## src/rtl/reduce_gate_pipe.sv

```systemverilog
// Pipelined N_IN-word bitwise reduction (OR/AND/XOR and inversions) through a registered
// 2-input gate tree, with op/acc_en carried alongside the data and a sticky OR accumulator.
module reduce_gate_pipe #(
  parameter int N_IN  = 4,
  parameter int WIDTH = 8
) (
  input  logic                    clk,
  input  logic                    rst,
  input  logic                    in_valid,
  input  logic [2:0]              op,
  input  logic                    acc_en,
  input  logic [N_IN*WIDTH-1:0]   a,
  input  logic                    acc_clr,
  output logic [WIDTH-1:0]        y,
  output logic                    out_valid,
  output logic                    op_err,
  output logic [WIDTH-1:0]        acc_out,
  output logic                    acc_hit
);

  localparam int L = $clog2(N_IN);

  // Node count at tree level k; odd counts leave one node to pass through unpaired.
  function automatic int nodesAt(input int k);
    int n;
    n = N_IN;
    for (int i = 0; i < k; i++) n = (n + 1) / 2;
    return n;
  endfunction

  function automatic logic [WIDTH-1:0] baseOp(input logic [WIDTH-1:0] x,
                                              input logic [WIDTH-1:0] z,
                                              input logic [2:0]       sel);
    logic [WIDTH-1:0] res;
    case (sel)
      3'b001, 3'b100: res = x & z;
      3'b010, 3'b101: res = x ^ z;
      default:        res = x | z;
    endcase
    return res;
  endfunction

  // Level 0 is the raw input; levels 1..L-1 are registered here, level L is the output stage.
  for (genvar k = 0; k < L; k++) begin : g_lvl
    localparam int NK = nodesAt(k);
    logic [WIDTH-1:0] w_node [NK];
    logic [2:0]       w_op;
    logic             w_accEn;
    logic             w_vld;

    if (k == 0) begin : g_in
      for (genvar i = 0; i < NK; i++) begin : g_w
        assign w_node[i] = a[i*WIDTH +: WIDTH];
      end
      assign w_op    = op;
      assign w_accEn = acc_en;
      assign w_vld   = in_valid;
    end else begin : g_reg
      localparam int NP = nodesAt(k - 1);
      logic [2:0] r_op;
      logic       r_accEn;
      logic       r_vld;

      for (genvar i = 0; i < NK; i++) begin : g_n
        logic [WIDTH-1:0] r_node;
        if (2*i + 1 < NP) begin : g_pair
          always_ff @(posedge clk or posedge rst) begin
            if (rst) r_node <= '0;
            else     r_node <= baseOp(g_lvl[k-1].w_node[2*i], g_lvl[k-1].w_node[2*i+1],
                                      g_lvl[k-1].w_op);
          end
        end else begin : g_pass
          always_ff @(posedge clk or posedge rst) begin
            if (rst) r_node <= '0;
            else     r_node <= g_lvl[k-1].w_node[2*i];
          end
        end
        assign w_node[i] = r_node;
      end

      always_ff @(posedge clk or posedge rst) begin
        if (rst) begin
          r_op    <= 3'b000;
          r_accEn <= 1'b0;
          r_vld   <= 1'b0;
        end else begin
          r_op    <= g_lvl[k-1].w_op;
          r_accEn <= g_lvl[k-1].w_accEn;
          r_vld   <= g_lvl[k-1].w_vld;
        end
      end

      assign w_op    = r_op;
      assign w_accEn = r_accEn;
      assign w_vld   = r_vld;
    end
  end

  logic [2:0]       w_lastOp;
  logic             w_lastVld;
  logic             w_reserved;
  logic             w_invert;
  logic             w_qual;
  logic [WIDTH-1:0] w_tree;
  logic [WIDTH-1:0] w_yNew;
  logic [WIDTH-1:0] w_accNext;

  logic [WIDTH-1:0] r_y;
  logic             r_outValid;
  logic             r_opErr;
  logic [WIDTH-1:0] r_acc;
  logic             r_accHit;

  // The last level always holds exactly two nodes; the accumulator sees the value entering y.
  always_comb begin
    w_lastOp   = g_lvl[L-1].w_op;
    w_lastVld  = g_lvl[L-1].w_vld;
    w_reserved = w_lastOp[2] & w_lastOp[1];
    w_invert   = (w_lastOp == 3'b011) || (w_lastOp == 3'b100) || (w_lastOp == 3'b101);
    w_tree     = baseOp(g_lvl[L-1].w_node[0], g_lvl[L-1].w_node[1], w_lastOp);
    w_yNew     = w_tree;
    if (w_reserved)    w_yNew = '0;
    else if (w_invert) w_yNew = ~w_tree;
    w_qual     = w_lastVld & g_lvl[L-1].w_accEn & ~w_reserved;
    w_accNext  = r_acc;
    if (acc_clr && w_qual) w_accNext = w_yNew;
    else if (acc_clr)      w_accNext = '0;
    else if (w_qual)       w_accNext = r_acc | w_yNew;
  end

  always_ff @(posedge clk or posedge rst) begin
    if (rst) begin
      r_y        <= '0;
      r_outValid <= 1'b0;
      r_opErr    <= 1'b0;
      r_acc      <= '0;
      r_accHit   <= 1'b0;
    end else begin
      r_outValid <= w_lastVld;
      r_opErr    <= w_lastVld & w_reserved;
      if (w_lastVld) r_y <= w_yNew;
      r_acc      <= w_accNext;
      r_accHit   <= |w_accNext;
    end
  end

  assign y         = r_y;
  assign out_valid = r_outValid;
  assign op_err    = r_opErr;
  assign acc_out   = r_acc;
  assign acc_hit   = r_accHit;

endmodule

```

## config.mk

```make
export PLATFORM = asap7
export DESIGN_NAME = reduce_gate_pipe
export DESIGN_NICKNAME = d
export VERILOG_FILES = /design/src/rtl/reduce_gate_pipe.sv
export SDC_FILE = /design/constraint.sdc
export NUM_CORES = 1
export LEC_CHECK = 0
export ABC_AREA = 1
export BUFFER_PORTS_ARGS = -buffer_cell BUFx3_ASAP7_75t_R
export CAP_MARGIN = 20
export CORE_MARGIN = 2
export CORE_UTILIZATION = 56
export CORNER = TC
export DETAILED_ROUTE_END_ITERATION = 10
export PLACE_DENSITY = 0.78
export SETUP_SLACK_MARGIN = 2.0
export SYNTH_ARGS = -nofsm -noshare
export SYNTH_HDL_FRONTEND = slang
export SYNTH_SLANG_ARGS = --single-unit
```

## constraint.sdc

```tcl
# times in ps, capacitances in fF
create_clock -name clk -period 400 [get_ports clk]
set_clock_uncertainty 15 [all_clocks]
set_input_delay 80 -clock clk [delete_from_list [all_inputs] [get_ports clk]]
set_output_delay 80 -clock clk [all_outputs]
set_load 2 [all_outputs]
```

==> report_table.html, run 1 <==
<table>
<tr><th>Metric</th><th>Value</th></tr>
<tr><th colspan="2">Logic synthesis</th></tr>
<tr><td>Mapped cell area</td><td>between 30 and 40 um^2</td></tr>
<tr><td>Number of warnings reported in the yosys synthesis log</td><td>1</td></tr>
<tr><td>Post-synthesis instance total</td><td>roughly 270</td></tr>
<tr><td>Fraction of the yosys area taken by sequential cells</td><td>between 40 and 50%</td></tr>
<tr><td>Predominant post-synthesis flop cell</td><td>DFFASRHQNx1</td></tr>
<tr><td>Async set-reset flop share out of synthesis</td><td>between 90% and 100%</td></tr>
<tr><td>Number of synthesized register bits</td><td>40</td></tr>
<tr><td>Post-synthesis cell type count</td><td>27</td></tr>
<tr><td>Mapped Avg Cell Area</td><td>0.139 um^2</td></tr>
<tr><th colspan="2">Timing</th></tr>
<tr><td>Worst max-slew margin expressed relative to the limit</td><td>between 50% and 60%</td></tr>
<tr><td>Setup violation total in the final timing report</td><td>0</td></tr>
<tr><td>Post-route fraction of the period consumed by the critical path</td><td>between 80% and 90%</td></tr>
<tr><td>Worst hold slack</td><td>around 6.6 ps</td></tr>
<tr><td>Number of endpoints with negative hold slack in the final report</td><td>0</td></tr>
<tr><td>Max Transition Viols Final</td><td>0</td></tr>
<tr><td>Unrepaired setup endpoints after global routing</td><td>no</td></tr>
<tr><td>Peak clock frequency supported by timing</td><td>2880 MHz</td></tr>
<tr><td>Shortest clock period the worst path allows after layout</td><td>~350 ps</td></tr>
<tr><td>Setup slack after layout</td><td>52.8 ps</td></tr>
<tr><td>Transition time at the pin with the least slew margin</td><td>between 100 and 150 ps</td></tr>
<tr><td>Sum of negative setup slack</td><td>0 ps</td></tr>
<tr><th colspan="2">Global route</th></tr>
<tr><td>M4 track demand over resource in global routing</td><td>under 10%</td></tr>
<tr><td>Vias in the first global route</td><td>2344</td></tr>
<tr><td>Aggregate global-route resource usage</td><td>roughly 5.3%</td></tr>
<tr><td>Routing usage on M2</td><td>9.95%</td></tr>
<tr><td>Maximum number of pins on one net before global-route repair</td><td>24</td></tr>
<tr><td>Wire length of the first global-routing pass</td><td>approximately 1.1 mm</td></tr>
<tr><td>Global-route layer with the greatest usage</td><td>M3</td></tr>
<tr><td>Global-route track usage on M3</td><td>about a tenth</td></tr>
<tr><td>Gr ovfl total</td><td>0</td></tr>
<tr><th colspan="2">Place</th></tr>
<tr><td>Setup slack after placement</td><td>approximately 57 ps</td></tr>
<tr><td>Final Wtd Congestion</td><td>approximately 0.57</td></tr>
<tr><td>Total half-perimeter wirelength after legalization and detailed placement</td><td>~550 um</td></tr>
<tr><td>Quantity of I/O buffers inserted on ports</td><td>58</td></tr>
<tr><th colspan="2">Floorplanning</th></tr>
<tr><td>Floorplan die area</td><td>roughly 150 um^2</td></tr>
<tr><td>Height of the die</td><td>around 12 um</td></tr>
<tr><td>Total core area</td><td>between 60 and 70 um^2</td></tr>
<tr><td>Effective utilization at floorplan</td><td>about three fifths</td></tr>
<tr><td>I/O pin count</td><td>between 50 and 60</td></tr>
<tr><td>Rows</td><td>29</td></tr>
<tr><td>Die width</td><td>approximately 12 um</td></tr>
<tr><th colspan="2">Critical path</th></tr>
<tr><td>Data required time at the worst endpoint</td><td>420 ps</td></tr>
<tr><td>Max FO, Critical Path</td><td>15</td></tr>
<tr><td>Top delay family on crit path</td><td>flip-flops</td></tr>
<tr><td>Crit-path slowest cell</td><td>DFFASRHQNx1</td></tr>
<tr><td>Crit path DAT</td><td>367 ps</td></tr>
<tr><td>Ordered list of cells on the worst path</td><td>OAI21x1 &gt; BUFx3 &gt; INVx4 &gt; OAI21x1 &gt; AND3x1 &gt; NOR2x1 &gt; OAI21x1 &gt; NOR2x2 &gt; NAND3x2</td></tr>
<tr><td>Endpoint type of the worst setup path</td><td>flip-flop</td></tr>
<tr><td>Most used cell, CP</td><td>OAI21x1</td></tr>
<tr><td>Delay of the slowest cell on the worst path</td><td>91 ps</td></tr>
<tr><td>Critical setup path kind</td><td>flip-flop to flip-flop</td></tr>
<tr><td>Type of origin of the critical path</td><td>flip-flop</td></tr>
<tr><td>Number of buffers and inverters on the critical path</td><td>2</td></tr>
<tr><th colspan="2">Route</th></tr>
<tr><td>WL per Instance</td><td>between 1 and 1.5 um</td></tr>
<tr><td>Via count of the routed design</td><td>2379</td></tr>
<tr><td>Number of remaining DRC errors</td><td>0</td></tr>
<tr><td>Detail Route Antenna Nets</td><td>0</td></tr>
<tr><td>Initial DRC count</td><td>42</td></tr>
<tr><td>Routed wire length</td><td>between 500 and 600 um</td></tr>
<tr><td>Vias per cell</td><td>5.53</td></tr>
<tr><td>Number of optimization iterations in the first detailed-route pass</td><td>2</td></tr>
<tr><th colspan="2">Clocking</th></tr>
<tr><td>Root Buffer Master</td><td>BUFx2</td></tr>
<tr><td>Number of buffers added by the clock tree synthesis step</td><td>5</td></tr>
<tr><td>Clock tree from TritonCTS</td><td>done</td></tr>
<tr><td>Hold-fix buffers at CTS</td><td>0</td></tr>
<tr><td>Number of setup buffers added after CTS</td><td>0</td></tr>
<tr><td>Post-cts repair resize count</td><td>0</td></tr>
<tr><td>Clock network latency to the later pin of the worst-skew pair</td><td>about 52 ps</td></tr>
<tr><td>Clk slew on worst S/H paths</td><td>between 30 and 40 ps</td></tr>
<tr><td>Buffer depth of the longest clock path</td><td>2</td></tr>
<tr><td>Count of H-tree levels built during CTS</td><td>2</td></tr>
<tr><td>Number of sinks handled by clock tree synthesis</td><td>40</td></tr>
<tr><th colspan="2">Power</th></tr>
<tr><td>Power per standard cell area</td><td>6740 mW/mm^2</td></tr>
<tr><td>Static leakage</td><td>roughly 30 nW</td></tr>
<tr><td>Power consumption</td><td>between 0.3 and 0.4 mW</td></tr>
<tr><td>Maximum ir drop on the vdd rail</td><td>1.47 mV</td></tr>
<tr><th colspan="2">Layout</th></tr>
<tr><td>Diode insertion count for antenna repair</td><td>0</td></tr>
<tr><td>Sequential Area</td><td>about 15 um^2</td></tr>
<tr><td>Most common library cell in the layout ignoring fill and taps</td><td>BUFx3</td></tr>
<tr><td>Count of filler cells inserted in the layout</td><td>around 330</td></tr>
<tr><td>Fraction of final layout cells with drive strength greater than 1</td><td>just under 30%</td></tr>
<tr><td>Area taken by multi-input logic gates</td><td>19.5 um^2</td></tr>
<tr><td>Final Core Density</td><td>between 70 and 80%</td></tr>
<tr><td>Net count of the finished layout</td><td>around 410</td></tr>
<tr><td>Area growth from synthesis to final layout</td><td>23.1%</td></tr>
<tr><td>Leading cell types in the layout, fill and taps excluded</td><td>BUFx3, INVx1, DFFASRHQNx1, TIEHIx1</td></tr>
<tr><th colspan="2">Flow run</th></tr>
<tr><td>Max-cap violations</td><td>0</td></tr>
<tr><th colspan="2">Run status</th></tr>
<tr><td>Run status</td><td>finished, final reports clean</td></tr>
<tr><th colspan="2">Min path</th></tr>
<tr><td>Worst hold path class</td><td>input pin to flip-flop</td></tr>
</table>
-- where the power goes --
part | total [mW] | internal [mW] | switching [mW]
Clock | 0.0604 | 0.0259 | 0.0345
Sequential | 0.123 | 0.112 | 0.0112
Combinational | 0.130 | 0.0624 | 0.0677
-- path summary, 6_finish.rpt --
kind                                        start                               to  slack, ps  cells past startpoint
setup / recovery           g_lvl[1].g_reg.r_op[2]                          acc_hit         53                      9
hold / removal                             acc_en           g_lvl[1].g_reg.r_accEn          7                      1
setup reg to reg           g_lvl[1].g_reg.r_op[2]                          acc_hit         53                      9
hold reg to reg                              y[6]                             y[6]         42                      1
max in group asynchronous                     rst  g_lvl[1].g_reg.g_n[1].r_node[0]        243                      3
min in group asynchronous                     rst                             y[6]         38                      2
-- layer usage --
layer,wire (um),up-vias
M1,-,1010
M2,209,1236
M3,287,115
M4,77,18
M5,24,0
M6,0,0
M7,0,-
-- cells in the mapped netlist, types with 4 or more instances --
library cell   n  share of area (%)
AND3x1        16                3.7
INVx1         45                5.2
XOR2x2        23                9.8
DFFASRHQNx1   40                 40
BUFx2          5               0.96
AND2x2         4               0.93
OAI21x1       25                7.7
NAND3x1        9                3.8
AOI21x1       17                5.2
NOR2x1        26                6.0
NAND2x1       17                3.9
AO21x1        26                6.0
-- through the flow --
step / cells / cell area [um^2]
3_5_place_dp: 421 / 45.8
2_1_floorplan: 310 / 39.5
6_report: 430 / 46.5
4_1_cts: 429 / 46.4
5_1_grt: 430 / 46.5
3_3_place_gp: 421 / 45.8
-- registers in the layout, summed over array words and instances (netlist names) --
signal / flops
g_lvl.g_reg.r_op: 3
op_err: 1
acc_out: 8
g_lvl.g_reg.r_accEn: 1
g_lvl.g_reg.r_vld: 1
y: 8
acc_hit: 1
g_lvl.g_reg.g_n.r_node: 16
out_valid: 1
-- logic make-up after synthesis --
| logic type | Yosys count | share of synthesized area, % |
|---|---|---|
| and+or+nand+nor | 79 | 21.8 |
| adders and majority gates | 1 | 0.347 |
| DFF | 40 | 40.1 |
| buffers and inverters | 57 | 8.22 |
| other | 1 | 0.116 |
| xor gates and xnor gates | 24 | 10.2 |
| AOI/OAI and AO/OA | 69 | 19.3 |
-- final cells by class --
class                           count  area share (%)
Tap cell                           58            3.64
Sequential cell                    40            32.6
Tie cell                           40            3.76
Inverter                           48            4.70
Timing Repair Buffer               63            11.9
Multi-Input combinational cell    173            41.9
Clock buffer                        8            1.47
-- worst register-to-register path: cells and delay by family (launching register included) --
kind                   cells  stage delay [ps]
AND/OR/NAND/NOR            4               81
AO/OA/AOI/OAI              3               69
flip-flops                 1               91
buffers and inverters      2               73
Note: power is estimated with default switching activity, not from simulation.
==> run 2, diff against run 1 <==
CORE_MARGIN = 2.5   (was 2)
==> report_table.html, run 2 (synthesis results as in run 1) <==
<table>
<tr><th>Metric</th><th>Value</th></tr>
<tr><th colspan="2">Floorplanning</th></tr>
<tr><td>Height of the die</td><td>13.2 um (+8.2%)</td></tr>
<tr><td>Die width</td><td>13.2 um (+8.2%)</td></tr>
<tr><td>I/O pin count</td><td>59 (unchanged)</td></tr>
<tr><td>Effective utilization at floorplan</td><td>59.2% (unchanged)</td></tr>
<tr><td>Total core area</td><td>63.8 um^2 (unchanged)</td></tr>
<tr><td>Floorplan die area</td><td>175 um^2 (+17%)</td></tr>
<tr><td>Rows</td><td>29 (unchanged)</td></tr>
<tr><th colspan="2">Clocking</th></tr>
<tr><td>Buffer depth of the longest clock path</td><td>2 (unchanged)</td></tr>
<tr><td>Number of buffers added by the clock tree synthesis step</td><td>5 (unchanged)</td></tr>
<tr><td>Count of H-tree levels built during CTS</td><td>2 (unchanged)</td></tr>
<tr><td>Clk slew on worst S/H paths</td><td>33 ps (about the same)</td></tr>
<tr><td>Clock network latency to the later pin of the worst-skew pair</td><td>52 ps (about the same)</td></tr>
<tr><td>Clock tree from TritonCTS</td><td>done</td></tr>
<tr><td>Post-cts repair resize count</td><td>0 (unchanged)</td></tr>
<tr><td>Number of setup buffers added after CTS</td><td>0 (unchanged)</td></tr>
<tr><td>Hold-fix buffers at CTS</td><td>0 (unchanged)</td></tr>
<tr><td>Number of sinks handled by clock tree synthesis</td><td>40 (unchanged)</td></tr>
<tr><td>Root Buffer Master</td><td>BUFx2</td></tr>
<tr><th colspan="2">Critical path</th></tr>
<tr><td>Delay of the slowest cell on the worst path</td><td>90 ps (about the same)</td></tr>
<tr><td>Max FO, Critical Path</td><td>15 (unchanged)</td></tr>
<tr><td>Critical setup path kind</td><td>flip-flop to flip-flop</td></tr>
<tr><td>Most used cell, CP</td><td>OAI21x1</td></tr>
<tr><td>Number of buffers and inverters on the critical path</td><td>2 (unchanged)</td></tr>
<tr><td>R2R Path End</td><td>acc_hit</td></tr>
<tr><td>Number of cells on the critical path</td><td>9 (unchanged)</td></tr>
<tr><td>Type of origin of the critical path</td><td>flip-flop</td></tr>
<tr><td>Crit-path slowest cell</td><td>DFFASRHQNx1</td></tr>
<tr><td>Depth of the worst register-to-register path</td><td>9 (unchanged)</td></tr>
<tr><td>Top delay family on crit path</td><td>flip-flops</td></tr>
<tr><td>Crit path DAT</td><td>364 ps (-3 ps)</td></tr>
<tr><td>Setup slack of the most critical reg-to-reg path</td><td>55 ps (+3 ps)</td></tr>
<tr><td>Data required time at the worst endpoint</td><td>419 ps (about the same)</td></tr>
<tr><td>Ordered list of cells on the worst path</td><td>OAI21x1 &gt; BUFx3 &gt; INVx4 &gt; OAI21x1 &gt; AND3x1 &gt; NOR2x1 &gt; OAI21x1 &gt; NOR2x2 &gt; NAND3x2</td></tr>
<tr><td>Beginning of the worst register-to-register path</td><td>g_lvl[1].g_reg.r_op[2]</td></tr>
<tr><td>Endpoint type of the worst setup path</td><td>flip-flop</td></tr>
<tr><th colspan="2">Power</th></tr>
<tr><td>Power per standard cell area</td><td>6720 mW/mm^2 (-0.27%)</td></tr>
<tr><td>Maximum ir drop on the vdd rail</td><td>1.82 mV (+24%)</td></tr>
<tr><td>Static leakage</td><td>30.2 nW (-0.34%)</td></tr>
<tr><th colspan="2">Route</th></tr>
<tr><td>Vias per cell</td><td>5.40 (-2.4%)</td></tr>
<tr><td>Via count of the routed design</td><td>2323 (-2.4%)</td></tr>
<tr><td>Initial DRC count</td><td>53 (+26%)</td></tr>
<tr><td>Detail Route Antenna Nets</td><td>0 (unchanged)</td></tr>
<tr><td>WL per Instance</td><td>1.40 um (+0.67%)</td></tr>
<tr><td>Routed wire length</td><td>602 um (+0.67%)</td></tr>
<tr><td>Number of remaining DRC errors</td><td>0 (unchanged)</td></tr>
<tr><td>Number of optimization iterations in the first detailed-route pass</td><td>2 (unchanged)</td></tr>
<tr><th colspan="2">Place</th></tr>
<tr><td>Total half-perimeter wirelength after legalization and detailed placement</td><td>549 um (about the same)</td></tr>
<tr><td>Quantity of I/O buffers inserted on ports</td><td>58 (unchanged)</td></tr>
<tr><td>Final Wtd Congestion</td><td>0.553 (-2.7%)</td></tr>
<tr><th colspan="2">Layout</th></tr>
<tr><td>Register with the most flip-flops</td><td>g_lvl.g_reg.g_n.r_node</td></tr>
<tr><td>Net count of the finished layout</td><td>411 (unchanged)</td></tr>
<tr><td>Fraction of final layout cells with drive strength greater than 1</td><td>29.6% (unchanged)</td></tr>
<tr><td>Most common library cell in the layout ignoring fill and taps</td><td>BUFx3</td></tr>
<tr><td>Area growth from synthesis to final layout</td><td>22.9%</td></tr>
<tr><td>Diode insertion count for antenna repair</td><td>0 (unchanged)</td></tr>
<tr><td>Leading cell types in the layout, fill and taps excluded</td><td>BUFx3, INVx1, DFFASRHQNx1, TIEHIx1</td></tr>
<tr><td>Sequential Area</td><td>15.2 um^2 (unchanged)</td></tr>
<tr><td>Area taken by multi-input logic gates</td><td>19.5 um^2 (unchanged)</td></tr>
<tr><td>Count of filler cells inserted in the layout</td><td>368 (+11%)</td></tr>
<tr><td>Max reg flops</td><td>16 (unchanged)</td></tr>
<tr><th colspan="2">Global route</th></tr>
<tr><td>Wire length of the first global-routing pass</td><td>1.07 mm (+1.0%)</td></tr>
<tr><td>Vias in the first global route</td><td>2373 (+1.2%)</td></tr>
<tr><td>Aggregate global-route resource usage</td><td>4.51% (-0.76 points)</td></tr>
<tr><td>Maximum number of pins on one net before global-route repair</td><td>41 (+71%)</td></tr>
<tr><td>Gr ovfl total</td><td>0 (unchanged)</td></tr>
<tr><th colspan="2">Timing</th></tr>
<tr><td>Max Transition Viols Final</td><td>0 (unchanged)</td></tr>
<tr><td>Transition time at the pin with the least slew margin</td><td>112 ps (-33.4 ps)</td></tr>
<tr><td>Worst max-slew margin expressed relative to the limit</td><td>64.9% (+10 points)</td></tr>
<tr><td>Peak clock frequency supported by timing</td><td>2900 MHz (+0.75%)</td></tr>
<tr><td>Setup violation total in the final timing report</td><td>0 (unchanged)</td></tr>
<tr><td>Number of endpoints with negative hold slack in the final report</td><td>0 (unchanged)</td></tr>
<tr><td>Sum of negative setup slack</td><td>0 ps (unchanged)</td></tr>
<tr><td>Post-route fraction of the period consumed by the critical path</td><td>86.1% (-0.65 points)</td></tr>
<tr><td>Unrepaired setup endpoints after global routing</td><td>no</td></tr>
<tr><td>Shortest clock period the worst path allows after layout</td><td>345 ps (-2.59 ps)</td></tr>
<tr><td>Worst hold slack</td><td>6.77 ps (+0.206 ps)</td></tr>
<tr><th colspan="2">Flow run</th></tr>
<tr><td>Max-cap violations</td><td>0 (unchanged)</td></tr>
<tr><th colspan="2">Min path</th></tr>
<tr><td>Number of cells on the worst hold path</td><td>1 (unchanged)</td></tr>
<tr><td>Worst hold path class</td><td>input pin to flip-flop</td></tr>
<tr><td>Hold-critical path endpoint</td><td>g_lvl[1].g_reg.r_accEn</td></tr>
<tr><td>Hold path startpoint</td><td>acc_en</td></tr>
<tr><th colspan="2">Run status</th></tr>
<tr><td>Run status</td><td>finished, final reports clean</td></tr>
</table>
-- run 2: final cells by class --
type,instances,area share (%)
well taps,58,3.64
clock buffers,8,1.48
multi-input cells,173,41.9
flip-flops and latches,40,32.6
tie cells,40,3.77
repair buffers,63,11.8
inverters,48,4.71
-- run 2: worst max-delay path by stage --
stage	from	to	slack, ps
after CTS	g_lvl[1].g_reg.r_op[2]	acc_hit	54
final	g_lvl[1].g_reg.r_op[2]	acc_hit	55
after floorplan	g_lvl[1].g_reg.r_op[2]	acc_hit	77
after global routing	g_lvl[1].g_reg.r_op[2]	acc_hit	40
after detailed placement	g_lvl[1].g_reg.r_op[2]	acc_hit	56
after global placement	g_lvl[1].g_reg.r_op[2]	acc_hit	61
-- run 2: power breakdown --
part,switching [mW],leakage [nW],internal [mW],total (mW)
combinational,0.0673,22.6,0.0622,0.130
sequential,0.0109,6.84,0.112,0.123
clock,0.0340,0.716,0.0259,0.0599
total,0.112,30.2,0.200,0.312
-- run 2: per-stage QoR --
stage / total power [mW] / instance area (um^2) / worst slack [ps] / util, % / instances
after floorplan: 0.226 / 39.5 / 76.7 / - / 310
after global placement: 0.255 / 45.7 / 60.8 / 71.6 / 421
after detailed placement: 0.257 / 45.7 / 56.0 / 71.6 / 421
after CTS: 0.315 / 46.4 / 54.3 / 72.6 / 429
after global routing: 0.327 / 46.5 / 40.4 / 72.8 / 430
final: 0.312 / 46.5 / 55.4 / 72.8 / 430
-- run 2: metal layers --
layer / up-vias / routed length (um) / share of wire, % / GRT usage [%]
M1: 1010 / - / - / -
M2: 1213 / 222 / 37 / 8.69
M3: 83 / 265 / 44 / 8.22
M4: 17 / 88 / 15 / 3.59
M5: 0 / 25 / 4.2 / 1.73
M6: 0 / 0 / 0 / 0
M7: - / 0 / 0 / 0
==> run 3, diff against run 2 <==
CORE_ASPECT_RATIO = 1.75   (was default)
==> report_table.html, run 3 (synthesis results as in run 1) <==
<table>
<tr><th>Metric</th><th>Value</th></tr>
<tr><th colspan="2">Run status</th></tr>
<tr><td>Run status</td><td>finished, final reports clean</td></tr>
<tr><th colspan="2">Layout</th></tr>
<tr><td>Sequential Area</td><td>15.2 um^2 (unchanged)</td></tr>
<tr><td>Area taken by multi-input logic gates</td><td>19.5 um^2 (unchanged)</td></tr>
<tr><td>Diode insertion count for antenna repair</td><td>0 (unchanged)</td></tr>
<tr><td>Area growth from synthesis to final layout</td><td>25.3%</td></tr>
<tr><td>Non-filler instance count after layout</td><td>454 (+5.6%)</td></tr>
<tr><td>Fraction of final layout cells with drive strength greater than 1</td><td>30.3% (+0.75 points)</td></tr>
<tr><td>Net count of the finished layout</td><td>415 (+0.97%)</td></tr>
<tr><td>Register with the most flip-flops</td><td>g_lvl.g_reg.g_n.r_node</td></tr>
<tr><td>Most common library cell in the layout ignoring fill and taps</td><td>BUFx3</td></tr>
<tr><td>Final Core Density</td><td>73.1% (+0.32 points)</td></tr>
<tr><td>Max reg flops</td><td>16 (unchanged)</td></tr>
<tr><td>Leading cell types in the layout, fill and taps excluded</td><td>BUFx3, INVx1, DFFASRHQNx1, TIEHIx1</td></tr>
<tr><td>Count of filler cells inserted in the layout</td><td>347 (-5.7%)</td></tr>
<tr><th colspan="2">Floorplanning</th></tr>
<tr><td>Effective utilization at floorplan</td><td>58.3% (-0.89 points)</td></tr>
<tr><td>Die width</td><td>11.2 um (-15%)</td></tr>
<tr><td>Floorplan die area</td><td>178 um^2 (+1.9%)</td></tr>
<tr><td>Height of the die</td><td>15.9 um (+20%)</td></tr>
<tr><td>I/O pin count</td><td>59 (unchanged)</td></tr>
<tr><td>Total core area</td><td>64.8 um^2 (+1.5%)</td></tr>
<tr><td>Rows</td><td>39 (+34%)</td></tr>
<tr><th colspan="2">Critical path</th></tr>
<tr><td>Worst setup path start</td><td>g_lvl[1].g_reg.r_op[0]</td></tr>
<tr><td>Most used cell, CP</td><td>OAI21x1</td></tr>
<tr><td>Type of origin of the critical path</td><td>flip-flop</td></tr>
<tr><td>Beginning of the worst register-to-register path</td><td>g_lvl[1].g_reg.r_op[0]</td></tr>
<tr><td>Critical setup path kind</td><td>flip-flop to flip-flop</td></tr>
<tr><td>Max FO, Critical Path</td><td>10 (-5)</td></tr>
<tr><td>Data required time at the worst endpoint</td><td>420 ps (about the same)</td></tr>
<tr><td>Ordered list of cells on the worst path</td><td>OAI21x1 &gt; INVx4 &gt; OAI21x1 &gt; AND3x1 &gt; NOR2x1 &gt; OAI21x1 &gt; NOR2x2 &gt; NAND3x2</td></tr>
<tr><td>Endpoint type of the worst setup path</td><td>flip-flop</td></tr>
<tr><td>Crit path DAT</td><td>375 ps (+12 ps)</td></tr>
<tr><td>Delay of the slowest cell on the worst path</td><td>88 ps (-2 ps)</td></tr>
<tr><td>Crit-path slowest cell</td><td>DFFASRHQNx1</td></tr>
<tr><th colspan="2">Timing</th></tr>
<tr><td>Shortest clock period the worst path allows after layout</td><td>355 ps (+10.3 ps)</td></tr>
<tr><td>Unrepaired setup endpoints after global routing</td><td>no</td></tr>
<tr><td>Setup violation total in the final timing report</td><td>0 (unchanged)</td></tr>
<tr><td>Peak clock frequency supported by timing</td><td>2820 MHz (-2.9%)</td></tr>
<tr><td>Transition time at the pin with the least slew margin</td><td>121 ps (+8.98 ps)</td></tr>
<tr><td>Post-route fraction of the period consumed by the critical path</td><td>88.7% (+2.6 points)</td></tr>
<tr><td>Sum of negative setup slack</td><td>0 ps (unchanged)</td></tr>
<tr><td>Number of endpoints with negative hold slack in the final report</td><td>0 (unchanged)</td></tr>
<tr><td>Max Transition Viols Final</td><td>0 (unchanged)</td></tr>
<tr><td>Worst max-slew margin expressed relative to the limit</td><td>62.1% (-2.8 points)</td></tr>
<tr><th colspan="2">Flow run</th></tr>
<tr><td>Max-cap violations</td><td>0 (unchanged)</td></tr>
<tr><th colspan="2">Power</th></tr>
<tr><td>Power per standard cell area</td><td>6640 mW/mm^2 (-1.2%)</td></tr>
<tr><td>Clock network fraction of design power</td><td>19.3% (about the same)</td></tr>
<tr><td>Power consumption</td><td>0.315 mW (+0.74%)</td></tr>
<tr><td>Combinational Power Share</td><td>41.7% (+0.2 points)</td></tr>
<tr><td>Switching power summed over all nets</td><td>0.114 mW (+1.4%)</td></tr>
<tr><td>Maximum ir drop on the vdd rail</td><td>1.91 mV (+4.7%)</td></tr>
<tr><td>Relative contribution of sequential cells to total power</td><td>39.0% (-0.3 points)</td></tr>
<tr><td>Static leakage</td><td>30.5 nW (+1.3%)</td></tr>
<tr><td>Internal power</td><td>0.201 mW (+0.37%)</td></tr>
<tr><td>Switching portion of total power</td><td>36.2% (+0.24 points)</td></tr>
<tr><th colspan="2">Route</th></tr>
<tr><td>Detail Route Antenna Nets</td><td>0 (unchanged)</td></tr>
<tr><td>Initial DRC count</td><td>12 (-77%)</td></tr>
<tr><td>Routed wire length on M3</td><td>339 um (+28%)</td></tr>
<tr><td>Routed wire length</td><td>639 um (+6.1%)</td></tr>
<tr><td>Via count of the routed design</td><td>2423 (+4.3%)</td></tr>
<tr><td>Number of remaining DRC errors</td><td>0 (unchanged)</td></tr>
<tr><td>Number of optimization iterations in the first detailed-route pass</td><td>2 (unchanged)</td></tr>
<tr><td>Routed length on M2</td><td>168 um (-24%)</td></tr>
<tr><td>Length of routed M4 wiring</td><td>84 um (-4.5%)</td></tr>
<tr><td>WL per Instance</td><td>1.41 um (+0.53%)</td></tr>
<tr><td>Vias per cell</td><td>5.34 (-1.2%)</td></tr>
<tr><th colspan="2">Min path</th></tr>
<tr><td>Hold path startpoint</td><td>op[2]</td></tr>
<tr><td>Worst hold path class</td><td>input pin to flip-flop</td></tr>
<tr><th colspan="2">Clocking</th></tr>
<tr><td>Clk slew on worst S/H paths</td><td>32 ps (about the same)</td></tr>
<tr><td>Clock network latency to the later pin of the worst-skew pair</td><td>54 ps (+2 ps)</td></tr>
<tr><td>Number of buffers added by the clock tree synthesis step</td><td>5 (unchanged)</td></tr>
<tr><td>Root Buffer Master</td><td>BUFx2</td></tr>
<tr><td>Buffer depth of the longest clock path</td><td>2 (unchanged)</td></tr>
<tr><td>Count of H-tree levels built during CTS</td><td>2 (unchanged)</td></tr>
<tr><td>Number of sinks handled by clock tree synthesis</td><td>40 (unchanged)</td></tr>
<tr><td>Clock tree from TritonCTS</td><td>done</td></tr>
<tr><th colspan="2">Global route</th></tr>
<tr><td>Gr ovfl total</td><td>0 (unchanged)</td></tr>
<tr><td>Aggregate global-route resource usage</td><td>4.68% (+0.17 points)</td></tr>
<tr><td>Routing usage on M2</td><td>6.42% (-2.3 points)</td></tr>
<tr><td>Global-route track usage on M3</td><td>10.5% (+2.3 points)</td></tr>
<tr><td>Global-route layer with the greatest usage</td><td>M3</td></tr>
<tr><td>Maximum number of pins on one net before global-route repair</td><td>41 (unchanged)</td></tr>
<tr><td>M4 track demand over resource in global routing</td><td>3.17% (-0.41 points)</td></tr>
<tr><td>Vias in the first global route</td><td>2464 (+3.8%)</td></tr>
<tr><td>Wire length of the first global-routing pass</td><td>1.07 mm (about the same)</td></tr>
<tr><th colspan="2">Place</th></tr>
<tr><td>Total half-perimeter wirelength after legalization and detailed placement</td><td>583 um (+6.2%)</td></tr>
<tr><td>Final Wtd Congestion</td><td>0.493 (-11%)</td></tr>
<tr><td>Placed cell count</td><td>444 (+5.5%)</td></tr>
<tr><td>Quantity of I/O buffers inserted on ports</td><td>58 (unchanged)</td></tr>
</table>
run 3: changes by cell type in the layout (fill, tap and decap cells not counted), sizes merged:
cell / delta
BUF: +4
run 3: stage by stage:
stage | hold WS (ps) | cell area (um^2) | setup WS, ps
after floorplan | 40.2 | 39.5 | 76.7
after global placement | 42.2 | 46.5 | 53.2
after detailed placement | 42.7 | 46.5 | 46.5
after CTS | 2.47 | 47.2 | 44.5
after global routing | 3.82 | 47.4 | 32.3
final | 8.57 | 47.4 | 45.1
run 3: routing by layer:
layer	vias up	part of all wire, %
M7	-	0
M6	0	0
M5	0	7.2
M4	33	13
M3	86	53
M2	1286	26
M1	1018	-
run 3: worst paths after layout:
check                                                  end  slack, ps  cells past startpoint
setup / recovery                                   acc_hit         45                      8
hold / removal                      g_lvl[1].g_reg.r_op[2]          9                      1
setup reg to reg                                   acc_hit         45                      8
hold reg to reg                                       y[6]         40                      1
max in group asynchronous  g_lvl[1].g_reg.g_n[0].r_node[0]        291                      3
min in group asynchronous             g_lvl[1].g_reg.r_vld         43                      3
run 3: area by class of cell:
cell class / count / share of cell area [%]
multi-input combinational: 173 / 41.1
tie: 40 / 3.69
inverter: 48 / 4.62
sequential: 40 / 32.0
timing repair buffer: 67 / 12.3
tap: 78 / 4.80
clock buffer: 8 / 1.45
run 3: worst max-delay path: cells and delay by family (launching register included):
| kind | cells | cell delay [ps] |
|---|---|---|
| compound gates | 3 | 115 |
| flops | 1 | 88 |
| simple gates | 4 | 81 |
| buf+inv | 1 | 32 |
run 3: power by group through the flow:
stage	clock network (mW)	logic, mW	registers, mW
2_1_floorplan	0	0.101	0.125
3_3_place_gp	0	0.131	0.125
3_5_place_dp	0	0.132	0.126
4_1_cts	0.0617	0.132	0.123
5_1_grt	0.0644	0.139	0.124
6_report	0.0606	0.131	0.123
run 3: timing repair:
item                                   in CTS  in global routing
endpoints found under the hold margin       0                  2
setup buffers                               0                  0
resized for setup                           0                  0
hold buffers                                0                  2
